==> src/rtl/vga_sync_decoder.sv <==
// vga_sync_decoder: rebuilds pixel coordinates from active-low hsync/vsync edges and tracks lock.
// Define VGA_DEC_ERRCNT_EN to build the saturating lock-loss counter driven onto errCount.
module vga_sync_decoder #(
  parameter int unsigned HACTIVE     = 640,
  parameter int unsigned HFP         = 16,
  parameter int unsigned HSYN        = 96,
  parameter int unsigned HBP         = 48,
  parameter int unsigned VACTIVE     = 480,
  parameter int unsigned VFP         = 10,
  parameter int unsigned VSYN        = 2,
  parameter int unsigned VBP         = 33,
  parameter int unsigned LOCK_FRAMES = 2
) (
  input  logic       clk,
  input  logic       reset,
  input  logic       hsync,
  input  logic       vsync,
  output logic [9:0] x,
  output logic [9:0] y,
  output logic       active,
  output logic       locked,
  output logic [7:0] errCount
);

  localparam int unsigned CW     = 10;
  localparam int unsigned EW     = 8;
  localparam int unsigned HTOTAL = HACTIVE + HFP + HSYN + HBP;
  localparam int unsigned VTOTAL = VACTIVE + VFP + VSYN + VBP;
  localparam int unsigned HS0    = HACTIVE + HFP;
  localparam int unsigned VS0    = VACTIVE + VFP;
  localparam int unsigned GFW    = $clog2(LOCK_FRAMES + 1);

  localparam logic [CW-1:0]  HLAST_C = CW'(HTOTAL - 1);
  localparam logic [CW-1:0]  VLAST_C = CW'(VTOTAL - 1);
  localparam logic [CW-1:0]  HS0_C   = CW'(HS0);
  localparam logic [CW-1:0]  VS0_C   = CW'(VS0);
  localparam logic [CW-1:0]  HACT_C  = CW'(HACTIVE);
  localparam logic [CW-1:0]  VACT_C  = CW'(VACTIVE);
  localparam logic [GFW-1:0] LOCK_C  = GFW'(LOCK_FRAMES);

  typedef enum logic [1:0] {
    ST_SEARCH  = 2'd0,
    ST_ACQUIRE = 2'd1,
    ST_LOCKED  = 2'd2
  } state_e;

  state_e         state_q, state_d;
  logic           hs_prev_q, vs_prev_q;
  logic [CW-1:0]  x_q, x_d, y_q, y_d;
  logic [CW-1:0]  xn, yn;
  logic           h_seen_q, h_seen_d, v_seen_q, v_seen_d;
  logic [GFW-1:0] gf_q, gf_d, gf_inc;
  logic           active_q, active_d;
  logic           locked_q, locked_d;
  logic           h_fall, v_fall, x_wrap;
  logic           h_err, v_err, any_err, enter_search;

  // Edge detection, free-run prediction and phase checks
  always_comb begin
    h_fall  = hs_prev_q & ~hsync;
    v_fall  = vs_prev_q & ~vsync;
    x_wrap  = (x_q == HLAST_C);
    xn      = x_wrap ? '0 : x_q + CW'(1);
    yn      = y_q;
    if (x_wrap) begin
      yn = (y_q == VLAST_C) ? '0 : y_q + CW'(1);
    end
    x_d     = h_fall ? HS0_C : xn;
    y_d     = v_fall ? VS0_C : yn;
    h_err   = h_seen_q & (h_fall ^ (xn == HS0_C));
    v_err   = v_seen_q & (v_fall ^ ((xn == '0) && (yn == VS0_C)));
    any_err = h_err | v_err;
  end

  // Lock state machine; an error beats a lock-qualifying vsync edge
  always_comb begin
    state_d = state_q;
    gf_d    = gf_q;
    gf_inc  = gf_q + GFW'(1);
    case (state_q)
      ST_SEARCH: begin
        if (v_fall && h_seen_q) begin
          state_d = ST_ACQUIRE;
          gf_d    = '0;
        end
      end
      ST_ACQUIRE: begin
        if (any_err) begin
          state_d = ST_SEARCH;
        end else if (v_fall) begin
          gf_d = gf_inc;
          if (gf_inc == LOCK_C) begin
            state_d = ST_LOCKED;
          end
        end
      end
      ST_LOCKED: begin
        if (any_err) begin
          state_d = ST_SEARCH;
        end
      end
      default: state_d = ST_SEARCH;
    endcase

    enter_search = (state_d == ST_SEARCH) && (state_q != ST_SEARCH);
    h_seen_d     = enter_search ? 1'b0 : (h_seen_q | h_fall);
    v_seen_d     = enter_search ? 1'b0 : (v_seen_q | v_fall);
    locked_d     = (state_d == ST_LOCKED);
    active_d     = locked_d && (x_d < HACT_C) && (y_d < VACT_C);
  end

  always_ff @(posedge clk or posedge reset) begin
    if (reset) begin
      state_q   <= ST_SEARCH;
      hs_prev_q <= 1'b1;
      vs_prev_q <= 1'b1;
      x_q       <= '0;
      y_q       <= '0;
      h_seen_q  <= 1'b0;
      v_seen_q  <= 1'b0;
      gf_q      <= '0;
      active_q  <= 1'b0;
      locked_q  <= 1'b0;
    end else begin
      state_q   <= state_d;
      hs_prev_q <= hsync;
      vs_prev_q <= vsync;
      x_q       <= x_d;
      y_q       <= y_d;
      h_seen_q  <= h_seen_d;
      v_seen_q  <= v_seen_d;
      gf_q      <= gf_d;
      active_q  <= active_d;
      locked_q  <= locked_d;
    end
  end

  assign x      = x_q;
  assign y      = y_q;
  assign active = active_q;
  assign locked = locked_q;

`ifdef VGA_DEC_ERRCNT_EN
  logic          lose_lock;
  logic [EW-1:0] err_cnt_q;

  assign lose_lock = (state_q == ST_LOCKED) && any_err;

  // Saturating count of lock losses
  always_ff @(posedge clk or posedge reset) begin
    if (reset) begin
      err_cnt_q <= '0;
    end else if (lose_lock && (err_cnt_q != {EW{1'b1}})) begin
      err_cnt_q <= err_cnt_q + EW'(1);
    end
  end

  assign errCount = err_cnt_q;
`else
  assign errCount = EW'(0);
`endif

endmodule
==> config.mk <==
export PLATFORM = ihp-sg13g2
export DESIGN_NAME = vga_sync_decoder
export DESIGN_NICKNAME = d
export VERILOG_FILES = /design/src/rtl/vga_sync_decoder.sv
export SDC_FILE = /design/constraint.sdc
export NUM_CORES = 1
export LEC_CHECK = 0
export ABC_AREA = 0
export BUFFER_PORTS_ARGS = -buffer_cell sg13g2_buf_2
export CAP_MARGIN = 20
export CELL_PAD_IN_SITES_DETAIL_PLACEMENT = 0
export CELL_PAD_IN_SITES_GLOBAL_PLACEMENT = 1
export CORE_MARGIN = 30
export CORE_UTILIZATION = 44
export CTS_BUF_LIST = sg13g2_buf_8 sg13g2_buf_16
export CTS_CLUSTER_DIAMETER = 150
export CTS_CLUSTER_SIZE = 8
export DETAILED_ROUTE_END_ITERATION = 7
export PLACE_DENSITY = 0.82
export SLEW_MARGIN = 20
export SYNTH_ARGS = -nofsm -noshare
export SYNTH_HDL_FRONTEND = slang
export SYNTH_SLANG_ARGS = --single-unit
export TNS_END_PERCENT = 50
==> constraint.sdc <==
create_clock -name clk -period 2.2 [get_ports clk]
set_input_delay 0.44 -clock clk [delete_from_list [all_inputs] [get_ports clk]]
set_output_delay 0.44 -clock clk [all_outputs]
set_load 0.01 [all_outputs]
==> key figures, run 1 <==
Setup path
  • Crit path top cell by count: nand4_1
  • Crit-path max cell delay: 0.30 ns
  • Critical Path RT: 2.22 ns
  • Critical path startpoint: x[0]
  • Reg2Reg Setup Slack: 0.25 ns
  • Slowest CP cell: and4_1
  • CP Capture Point: h_seen_q
  • Critical R2R Launch: x[0]
  • Crit path max fanout: 8
  • Arrival time worst endpoint: 1.97 ns
  • Crit path buffers/inverters: 0
  • Worst setup path class: register to register
  • Crit. End Element: register
  • Critical path's top delay family: simple AND/OR/NAND/NOR gates
  • Sequence of cells on the critical path: and4_1, and3_1, nand4_1, a221oi_1, nand4_1, nand3_1, nand4_1, a221oi_1
  • R2R depth: 8
  • R2r endpoint: h_seen_q
  • Worst setup SP type: register
  • CP Depth: 8

STA
  • FMAX: 514.0 MHz
  • Final Hold Violating Endpoints: 0
  • Slew @ Worst Pin: 0.3527 ns
  • Slew HR: 85.93%
  • Setup_tns: 0 ns
  • Final setup margin: 0.2544 ns
  • Final worst-path cycle share: 88.43%
  • Final Max Slew Viols: 0
  • Max-fanout violation count: 0
  • Unrepaired setup endpoints after global routing: false
  • Final setup violation count: 0
  • Final worst path period need: 1.946 ns
  • Worst Skew: 0.003258 ns

Floorplan
  • Num tapcells: 0
  • Die Y: 148.0 um
  • Cell Rows: 23
  • # IOs: 34
  • Die W: 148.0 um
  • Die Footprint: 0.02190 mm^2
  • Initial core utilization: 44.84%
  • Core Footprint: 0.007595 mm^2

Layout
  • Fillers: 453
  • ANT cells: 0
  • Register Area: 0.001421 mm^2
  • Layout net count: 284
  • Layout Cells excl Fill: 281
  • Layout cell share with drive strength beyond 1: 13.88%
  • Synth-to-Final Area Change: 13.80%
  • Area of the multi-input gates: 0.001724 mm^2

Min path
  • Hold crit path type: register to register

Clock network
  • Clock Latency Late Sink: 0.17 ns
  • CTS Buf Count: 9
  • Clk root buf: buf_8
  • CTS max path bufs: 2
  • Setup bufs post-CTS: 0
  • CTS tree: built
  • Sink Count: 29
  • Hold_buf cts: 0
  • H-tree Lvls: 3
  • Post_cts resized: 0
  • Clock transition at path regs: 0.02 ns

Global routing
  • First-pass GRT wire length: 11000 um
  • Initial antenna violation count: 0
  • Largest net degree at the start of global routing: 9
  • Global route overflow: 0
  • Via count of the first global-routing pass: 1698
  • All-Layer GR Usage: 4.505%

Routing
  • Initial drt markers: 92
  • Via-to-Cell Ratio: 6.060
  • DRC: 0
  • First-pass DRT Iterations: 4
  • DR WL/cell: 24.50 um
  • DR vias: 1703
  • Final ANT Viol Nets: 0
  • Final wirelength: 6885 um

Power and ir drop
  • LEAKAGE: 248.8 nW
  • Pwr Density: 380.4 mW/mm^2
  • Worst IR Drop VDD: 2803 uV
  • Pwr Total: 1.474 mW

Place
  • DP Cell Count: 269
  • GP Congestion: 0.5168
  • Port Buf Inserts: 25
  • DP Wirelength: 5486 um
  • Pre-CTS setup slack: 0.2742 ns

Synthesis
  • Main flop type after synthesis: dfrbpq_1
  • Synth warn: 1
  • Synth Register Bits: 29
  • Post-synthesis sequential area ratio: 41.72%
  • Mean post-synth cell area: 14.49 um^2
  • Synth Cell Area: 0.003406 mm^2
  • Synthesized instance count: 235
  • Synth cell types: 33

Run status
  • Status: finished clean

Run
  • Max-cap violations: 0
-- synthesized netlist by cell type (4+ instances only) --
| master | count | area, um^2 |
|---|---|---|
| a221oi_1 | 5 | 72.58 |
| and3_1 | 5 | 63.50 |
| nand3_1 | 9 | 81.65 |
| nand4_1 | 14 | 152.4 |
| a21oi_1 | 10 | 90.72 |
| nor3_1 | 6 | 54.43 |
| or4_1 | 4 | 58.06 |
| xor2_1 | 7 | 101.6 |
| buf_1 | 12 | 87.09 |
| o21ai_1 | 16 | 145.2 |
| xnor2_1 | 7 | 101.6 |
| nand2b_1 | 6 | 54.43 |
| dfrbpq_1 | 29 | 1421 |
| nor4_1 | 5 | 54.43 |
| nand2_1 | 22 | 159.7 |
| and2_1 | 8 | 72.58 |
| or2_1 | 4 | 36.29 |
| inv_1 | 16 | 87.09 |
| nor2_1 | 28 | 203.2 |
-- how the worst min path moves through the flow --
stage                       start  endpoint  slack [ns]  depth (start not counted)
after global routing      gf_q[1]   gf_q[1]        0.34                          2
after detailed placement  gf_q[1]   gf_q[1]        0.30                          2
after floorplan           gf_q[1]   gf_q[1]        0.28                          2
final                     gf_q[1]   gf_q[1]        0.30                          2
after CTS                 gf_q[1]   gf_q[1]        0.31                          2
after global placement    gf_q[1]   gf_q[1]        0.30                          2
-- cells in the final DEF, fill, tap and decap left out --
cell,n
nand2_1,22
nor2_1,28
buf_1,18
a21oi_1,10
nor2b_2,1
and2_1,8
nor4_2,1
buf_8,9
nand4_1,14
xnor2_1,7
or3_1,1
dfrbpq_1,29
and3_1,5
nand3b_1,1
and3_2,1
inv_1,19
and4_1,3
xor2_1,7
a21o_1,2
a22oi_1,2
nand2b_1,6
nand3_1,9
nor4_1,5
or4_1,4
tielo,8
or2_1,4
buf_2,25
o21ai_1,16
a221oi_1,5
mux2_1,1
nand2_2,2
nor3_1,6
nor2b_1,2
-- registers in the layout (all words and copies together) (netlist names) --
signal,flops
active,1
gf_q,2
h_seen_q,1
hs_prev_q,1
locked,1
state_q,1
v_seen_q,1
vs_prev_q,1
x,10
y,10
-- power by group --
part | internal [mW] | switching [mW] | total [mW]
clock network | 0.303 | 0.154 | 0.457
logic | 0.0757 | 0.111 | 0.187
registers | 0.788 | 0.0422 | 0.830
total | 1.17 | 0.307 | 1.47
-- through the flow --
stage          instance area, um^2  hold WS (ns)  util (%)
2_1_floorplan                 3456        0.2790         -
3_3_place_gp                  3647        0.3045     48.02
3_5_place_dp                  3647        0.3050     48.02
4_1_cts                       3876        0.3128     51.03
5_1_grt                       3876        0.3419     51.03
6_report                      3876        0.3031     51.03
-- worst register-to-register path: stages, from the launching register on --
cell and delay (ns):
dfrbpq_1 0.23, and4_1 0.30, and3_1 0.21, nand4_1 0.16
a221oi_1 0.19, nand4_1 0.18, nand3_1 0.08, nand4_1 0.26
a221oi_1 0.18
-- final cells by class --
class | instances | area share (%)
clock buffer | 9 | 5.478
multi-input combinational | 173 | 44.48
tie | 8 | 1.498
sequential | 29 | 36.66
timing repair buffer | 43 | 9.223
clock inverter | 3 | 0.4213
inverter | 16 | 2.247
-- logic make-up after synthesis --
family          Yosys count  share of synthesized area (%)
compound gates           35                          10.44
simple gates            123                          33.67
buf+inv                  32                          7.459
mux                       1                         0.5328
flops                    29                          41.72
other cells               1                         0.2131
xor+xnor                 14                          5.967
-- routing by layer --
layer	track usage (%)	wire (um)	share of wire, %	vias up
Metal4	0	171	2.5	0
Metal3	7.238	3032	44	31
Metal1	-	-	-	919
Metal5	0	0	0	-
Metal2	11.19	3681	53	753
Power figures use the tool's default switching activity.
==> run 2: changes to the inputs <==
--- a/config.mk
+++ b/config.mk
@@ -5,18 +5,19 @@
 export SDC_FILE = /design/constraint.sdc
 export NUM_CORES = 1
 export LEC_CHECK = 0
-export ABC_AREA = 0
+export ABC_AREA = 1
 export BUFFER_PORTS_ARGS = -buffer_cell sg13g2_buf_2
 export CAP_MARGIN = 20
 export CELL_PAD_IN_SITES_DETAIL_PLACEMENT = 0
 export CELL_PAD_IN_SITES_GLOBAL_PLACEMENT = 1
 export CORE_MARGIN = 30
-export CORE_UTILIZATION = 44
+export CORE_UTILIZATION = 42
 export CTS_BUF_LIST = sg13g2_buf_8 sg13g2_buf_16
 export CTS_CLUSTER_DIAMETER = 150
 export CTS_CLUSTER_SIZE = 8
 export DETAILED_ROUTE_END_ITERATION = 7
-export PLACE_DENSITY = 0.82
+export PLACE_DENSITY_LB_ADDON = 0.1
+export SKIP_LAST_GASP = 1
 export SLEW_MARGIN = 20
 export SYNTH_ARGS = -nofsm -noshare
 export SYNTH_HDL_FRONTEND = slang
==> run 2 against run 1 <==
Against the previous run: first-iteration DRC count fell by 18%; core utilization down 1.4 points; maximum frequency rose by 0.40%; design area down 11%; clock skew barely moved; clock-buffer cell count is the same; area after synthesis decreased by 12%; non-clock buffer count fell by 12; critical endpoint unchanged; worst hold slack improved by 0.010 ns.
==> key figures, run 2 <==
Layout
  • Layout net count: 265 (-6.7%)
  • Most frequent cells in the layout: 47 x nand2_1, 32 x inv_1, 29 x nor2_1, 29 x dfrbpq_1, 25 x buf_2
  • Layout cell share with drive strength beyond 1: 16.79% (+2.9 points)
  • Fillers: 436 (-3.8%)
  • Area of the multi-input gates: 0.001323 mm^2 (-23%)
  • Fin area: 0.003466 mm^2 (-11%)
  • Most common cell after layout, fill and taps aside: nand2_1
  • Synth-to-Final Area Change: 16.25%
  • ANT cells: 0 (unchanged)
  • Register Area: 0.001421 mm^2 (unchanged)

STA
  • Max-fanout violation count: 0 (unchanged)
  • Final Max Slew Viols: 0 (unchanged)
  • Final setup margin: 0.2622 ns (+0.007757 ns)
  • Unrepaired setup endpoints after global routing: false
  • Final setup violation count: 0 (unchanged)
  • Slew @ Worst Pin: 0.2789 ns (-0.07381 ns)
  • Setup_tns: 0 ns (unchanged)
  • Slew HR: 88.88% (+2.9 points)
  • Final Hold Violating Endpoints: 0 (unchanged)
  • Final worst-path cycle share: 88.08% (-0.35 points)
  • Worst Skew: 0.003182 ns (-0.00007618 ns)
  • Final worst path period need: 1.938 ns (-0.007757 ns)
  • FMAX: 516.0 MHz (+0.40%)

Routing
  • First-pass DRT Iterations: 4 (unchanged)
  • Initial drt markers: 75 (-18%)
  • Via-to-Cell Ratio: 5.420 (-11%)
  • Final wirelength: 5942 um (-14%)
  • DR WL/cell: 22.68 um (-7.4%)
  • Final ANT Viol Nets: 0 (unchanged)
  • DRC: 0 (unchanged)
  • DR vias: 1420 (-17%)

Setup path
  • Crit-path max cell delay: 0.25 ns (-0.05 ns)
  • Reg2Reg Setup Slack: 0.26 ns (about the same)
  • Worst setup SP type: register
  • Slowest CP cell: nand4_1
  • Critical Path RT: 2.25 ns (+0.03 ns)
  • Crit path top cell by count: nand2_1
  • Critical path startpoint: x[0]
  • Sequence of cells on the critical path: nand2_2, nor2b_2, nand2_2, nor3_2, nand4_1, nor3_2, nand2_1, nand2b_1, nand3_1, nand2_1, nand2_1, nand3_1, nand3_1, nand2_1, nor2_2, nor2b_1
  • R2r endpoint: h_seen_q
  • Crit path max fanout: 4 (-4)
  • Critical path's top delay family: simple AND/OR/NAND/NOR gates
  • R2R depth: 16 (+8)
  • Crit. End Element: register
  • Crit path buffers/inverters: 0 (unchanged)
  • Arrival time worst endpoint: 1.99 ns (+0.02 ns)
  • Worst setup path class: register to register
  • Critical R2R Launch: x[0]

Synthesis
  • Top-area cell type share of the netlist area: 47.66% (+5.9 points)
  • Yosys top cell by area: dfrbpq_1
  • Synth Cell Area: 0.002981 mm^2 (-12%)
  • Most frequent cells after synthesis: 47 x nand2_1, 29 x dfrbpq_1, 29 x inv_1, 29 x nor2_1, 24 x nand3_1
  • Synth warn: 1 (unchanged)
  • Synth Register Bits: 29 (unchanged)
  • Synth cell types: 21 (-36%)
  • Synth area leaders: dfrbpq_1 48%, nand2_1 11%, nand3_1 7.3%
  • Post-synthesis sequential area ratio: 47.66% (+5.9 points)
  • Mean post-synth cell area: 13.49 um^2 (-6.9%)
  • Most numerous cell in the Yosys netlist: nand2_1
  • Main flop type after synthesis: dfrbpq_1
  • Synthesized instance count: 221 (-6.0%)

Power and ir drop
  • Worst IR Drop VDD: 2599 uV (-7.3%)
  • Pwr Density: 408.3 mW/mm^2 (+7.3%)
  • LEAKAGE: 232.2 nW (-6.6%)

Global routing
  • Initial antenna violation count: 0 (unchanged)
  • Largest net degree at the start of global routing: 9 (unchanged)
  • First-pass GRT wire length: 9417 um (-14%)
  • All-Layer GR Usage: 4.059% (-0.45 points)
  • Global route overflow: 0 (unchanged)
  • Via count of the first global-routing pass: 1488 (-12%)

Clock network
  • Sink Count: 29 (unchanged)
  • CTS Buf Count: 9 (unchanged)
  • Setup bufs post-CTS: 0 (unchanged)
  • CTS max path bufs: 2 (unchanged)
  • Clock Latency Late Sink: 0.17 ns (about the same)
  • Post_cts resized: 0 (unchanged)
  • CTS tree: built
  • Clock transition at path regs: 0.02 ns (about the same)
  • Clk root buf: buf_8
  • Hold_buf cts: 0 (unchanged)
  • H-tree Lvls: 3 (unchanged)

Place
  • Port Buf Inserts: 25 (unchanged)
  • DP Wirelength: 4715 um (-14%)
  • Area after DPL: 0.003237 mm^2 (-11%)
  • GP Congestion: 0.5049 (-2.3%)
  • Pre-CTS setup slack: 0.2443 ns (-0.02988 ns)

Floorplan
  • Initial core utilization: 42.68% (-2.2 points)
  • Cell Rows: 22 (-4.3%)
  • Num tapcells: 0 (unchanged)
  • Die W: 144.3 um (-2.5%)
  • # IOs: 34 (unchanged)
  • Die Footprint: 0.02081 mm^2 (-5.0%)
  • Core Footprint: 0.006985 mm^2 (-8.0%)
  • Die Y: 144.3 um (-2.5%)

Min path
  • Hold_sp: x[0]
  • Hold crit path type: register to register
  • Hold endpoint: x[0]
  • Hold path depth: 1 (-1)

Run
  • Max-cap violations: 0 (unchanged)

Run status
  • Status: finished clean
## run 2: power breakdown
group	switching, mW	internal [mW]
Sequential	0.0283	0.773
Combinational	0.0849	0.0627
Clock	0.162	0.303
Total	0.276	1.14
## run 2: per-stage QoR
step	hold slack [ns]	power [mW]	util, %	cells
final	0.3131	1.415	49.61	262
after global routing	0.3474	1.476	49.61	262
after CTS	0.3199	1.426	49.61	262
after detailed placement	0.3140	0.9564	46.34	250
after global placement	0.2912	0.9572	46.34	250
after floorplan	0.2969	0.9126	-	228
## run 2: kinds of logic after synthesis
kind of cell | share of synthesized area, %
simple gates | 37.61
buf+inv | 7.730
flops | 47.66
compound gates | 4.321
xor+xnor | 2.435
other cells | 0.2435
## run 2: how the worst max path moves through the flow
stage | to | slack [ns] | cells past startpoint
6_report | h_seen_q | 0.26 | 16
5_1_grt | h_seen_q | 0.007 | 13
4_1_cts | h_seen_q | 0.24 | 13
3_5_place_dp | h_seen_q | 0.24 | 13
3_3_place_gp | v_seen_q | 0.23 | 17
2_1_floorplan | gf_q[0] | 0.54 | 16
## run 2: per-layer routing
metal	track usage, %	vias up	routed length (um)	share of wire (%)
Metal5	0	-	0	0
Metal3	6.658	20	2574	43
Metal1	-	788	-	-
Metal2	9.915	612	3259	55
Metal4	0.02123	0	108	1.8
## run 2: layout make-up
| class | instances | share of cell area, % |
|---|---|---|
| sequential | 29 | 40.99 |
| multi-input combinational | 152 | 38.17 |
| timing repair buffer | 31 | 7.801 |
| clock buffer | 9 | 6.126 |
| inverter | 30 | 4.764 |
| tie | 8 | 1.675 |
| clock inverter | 3 | 0.4712 |
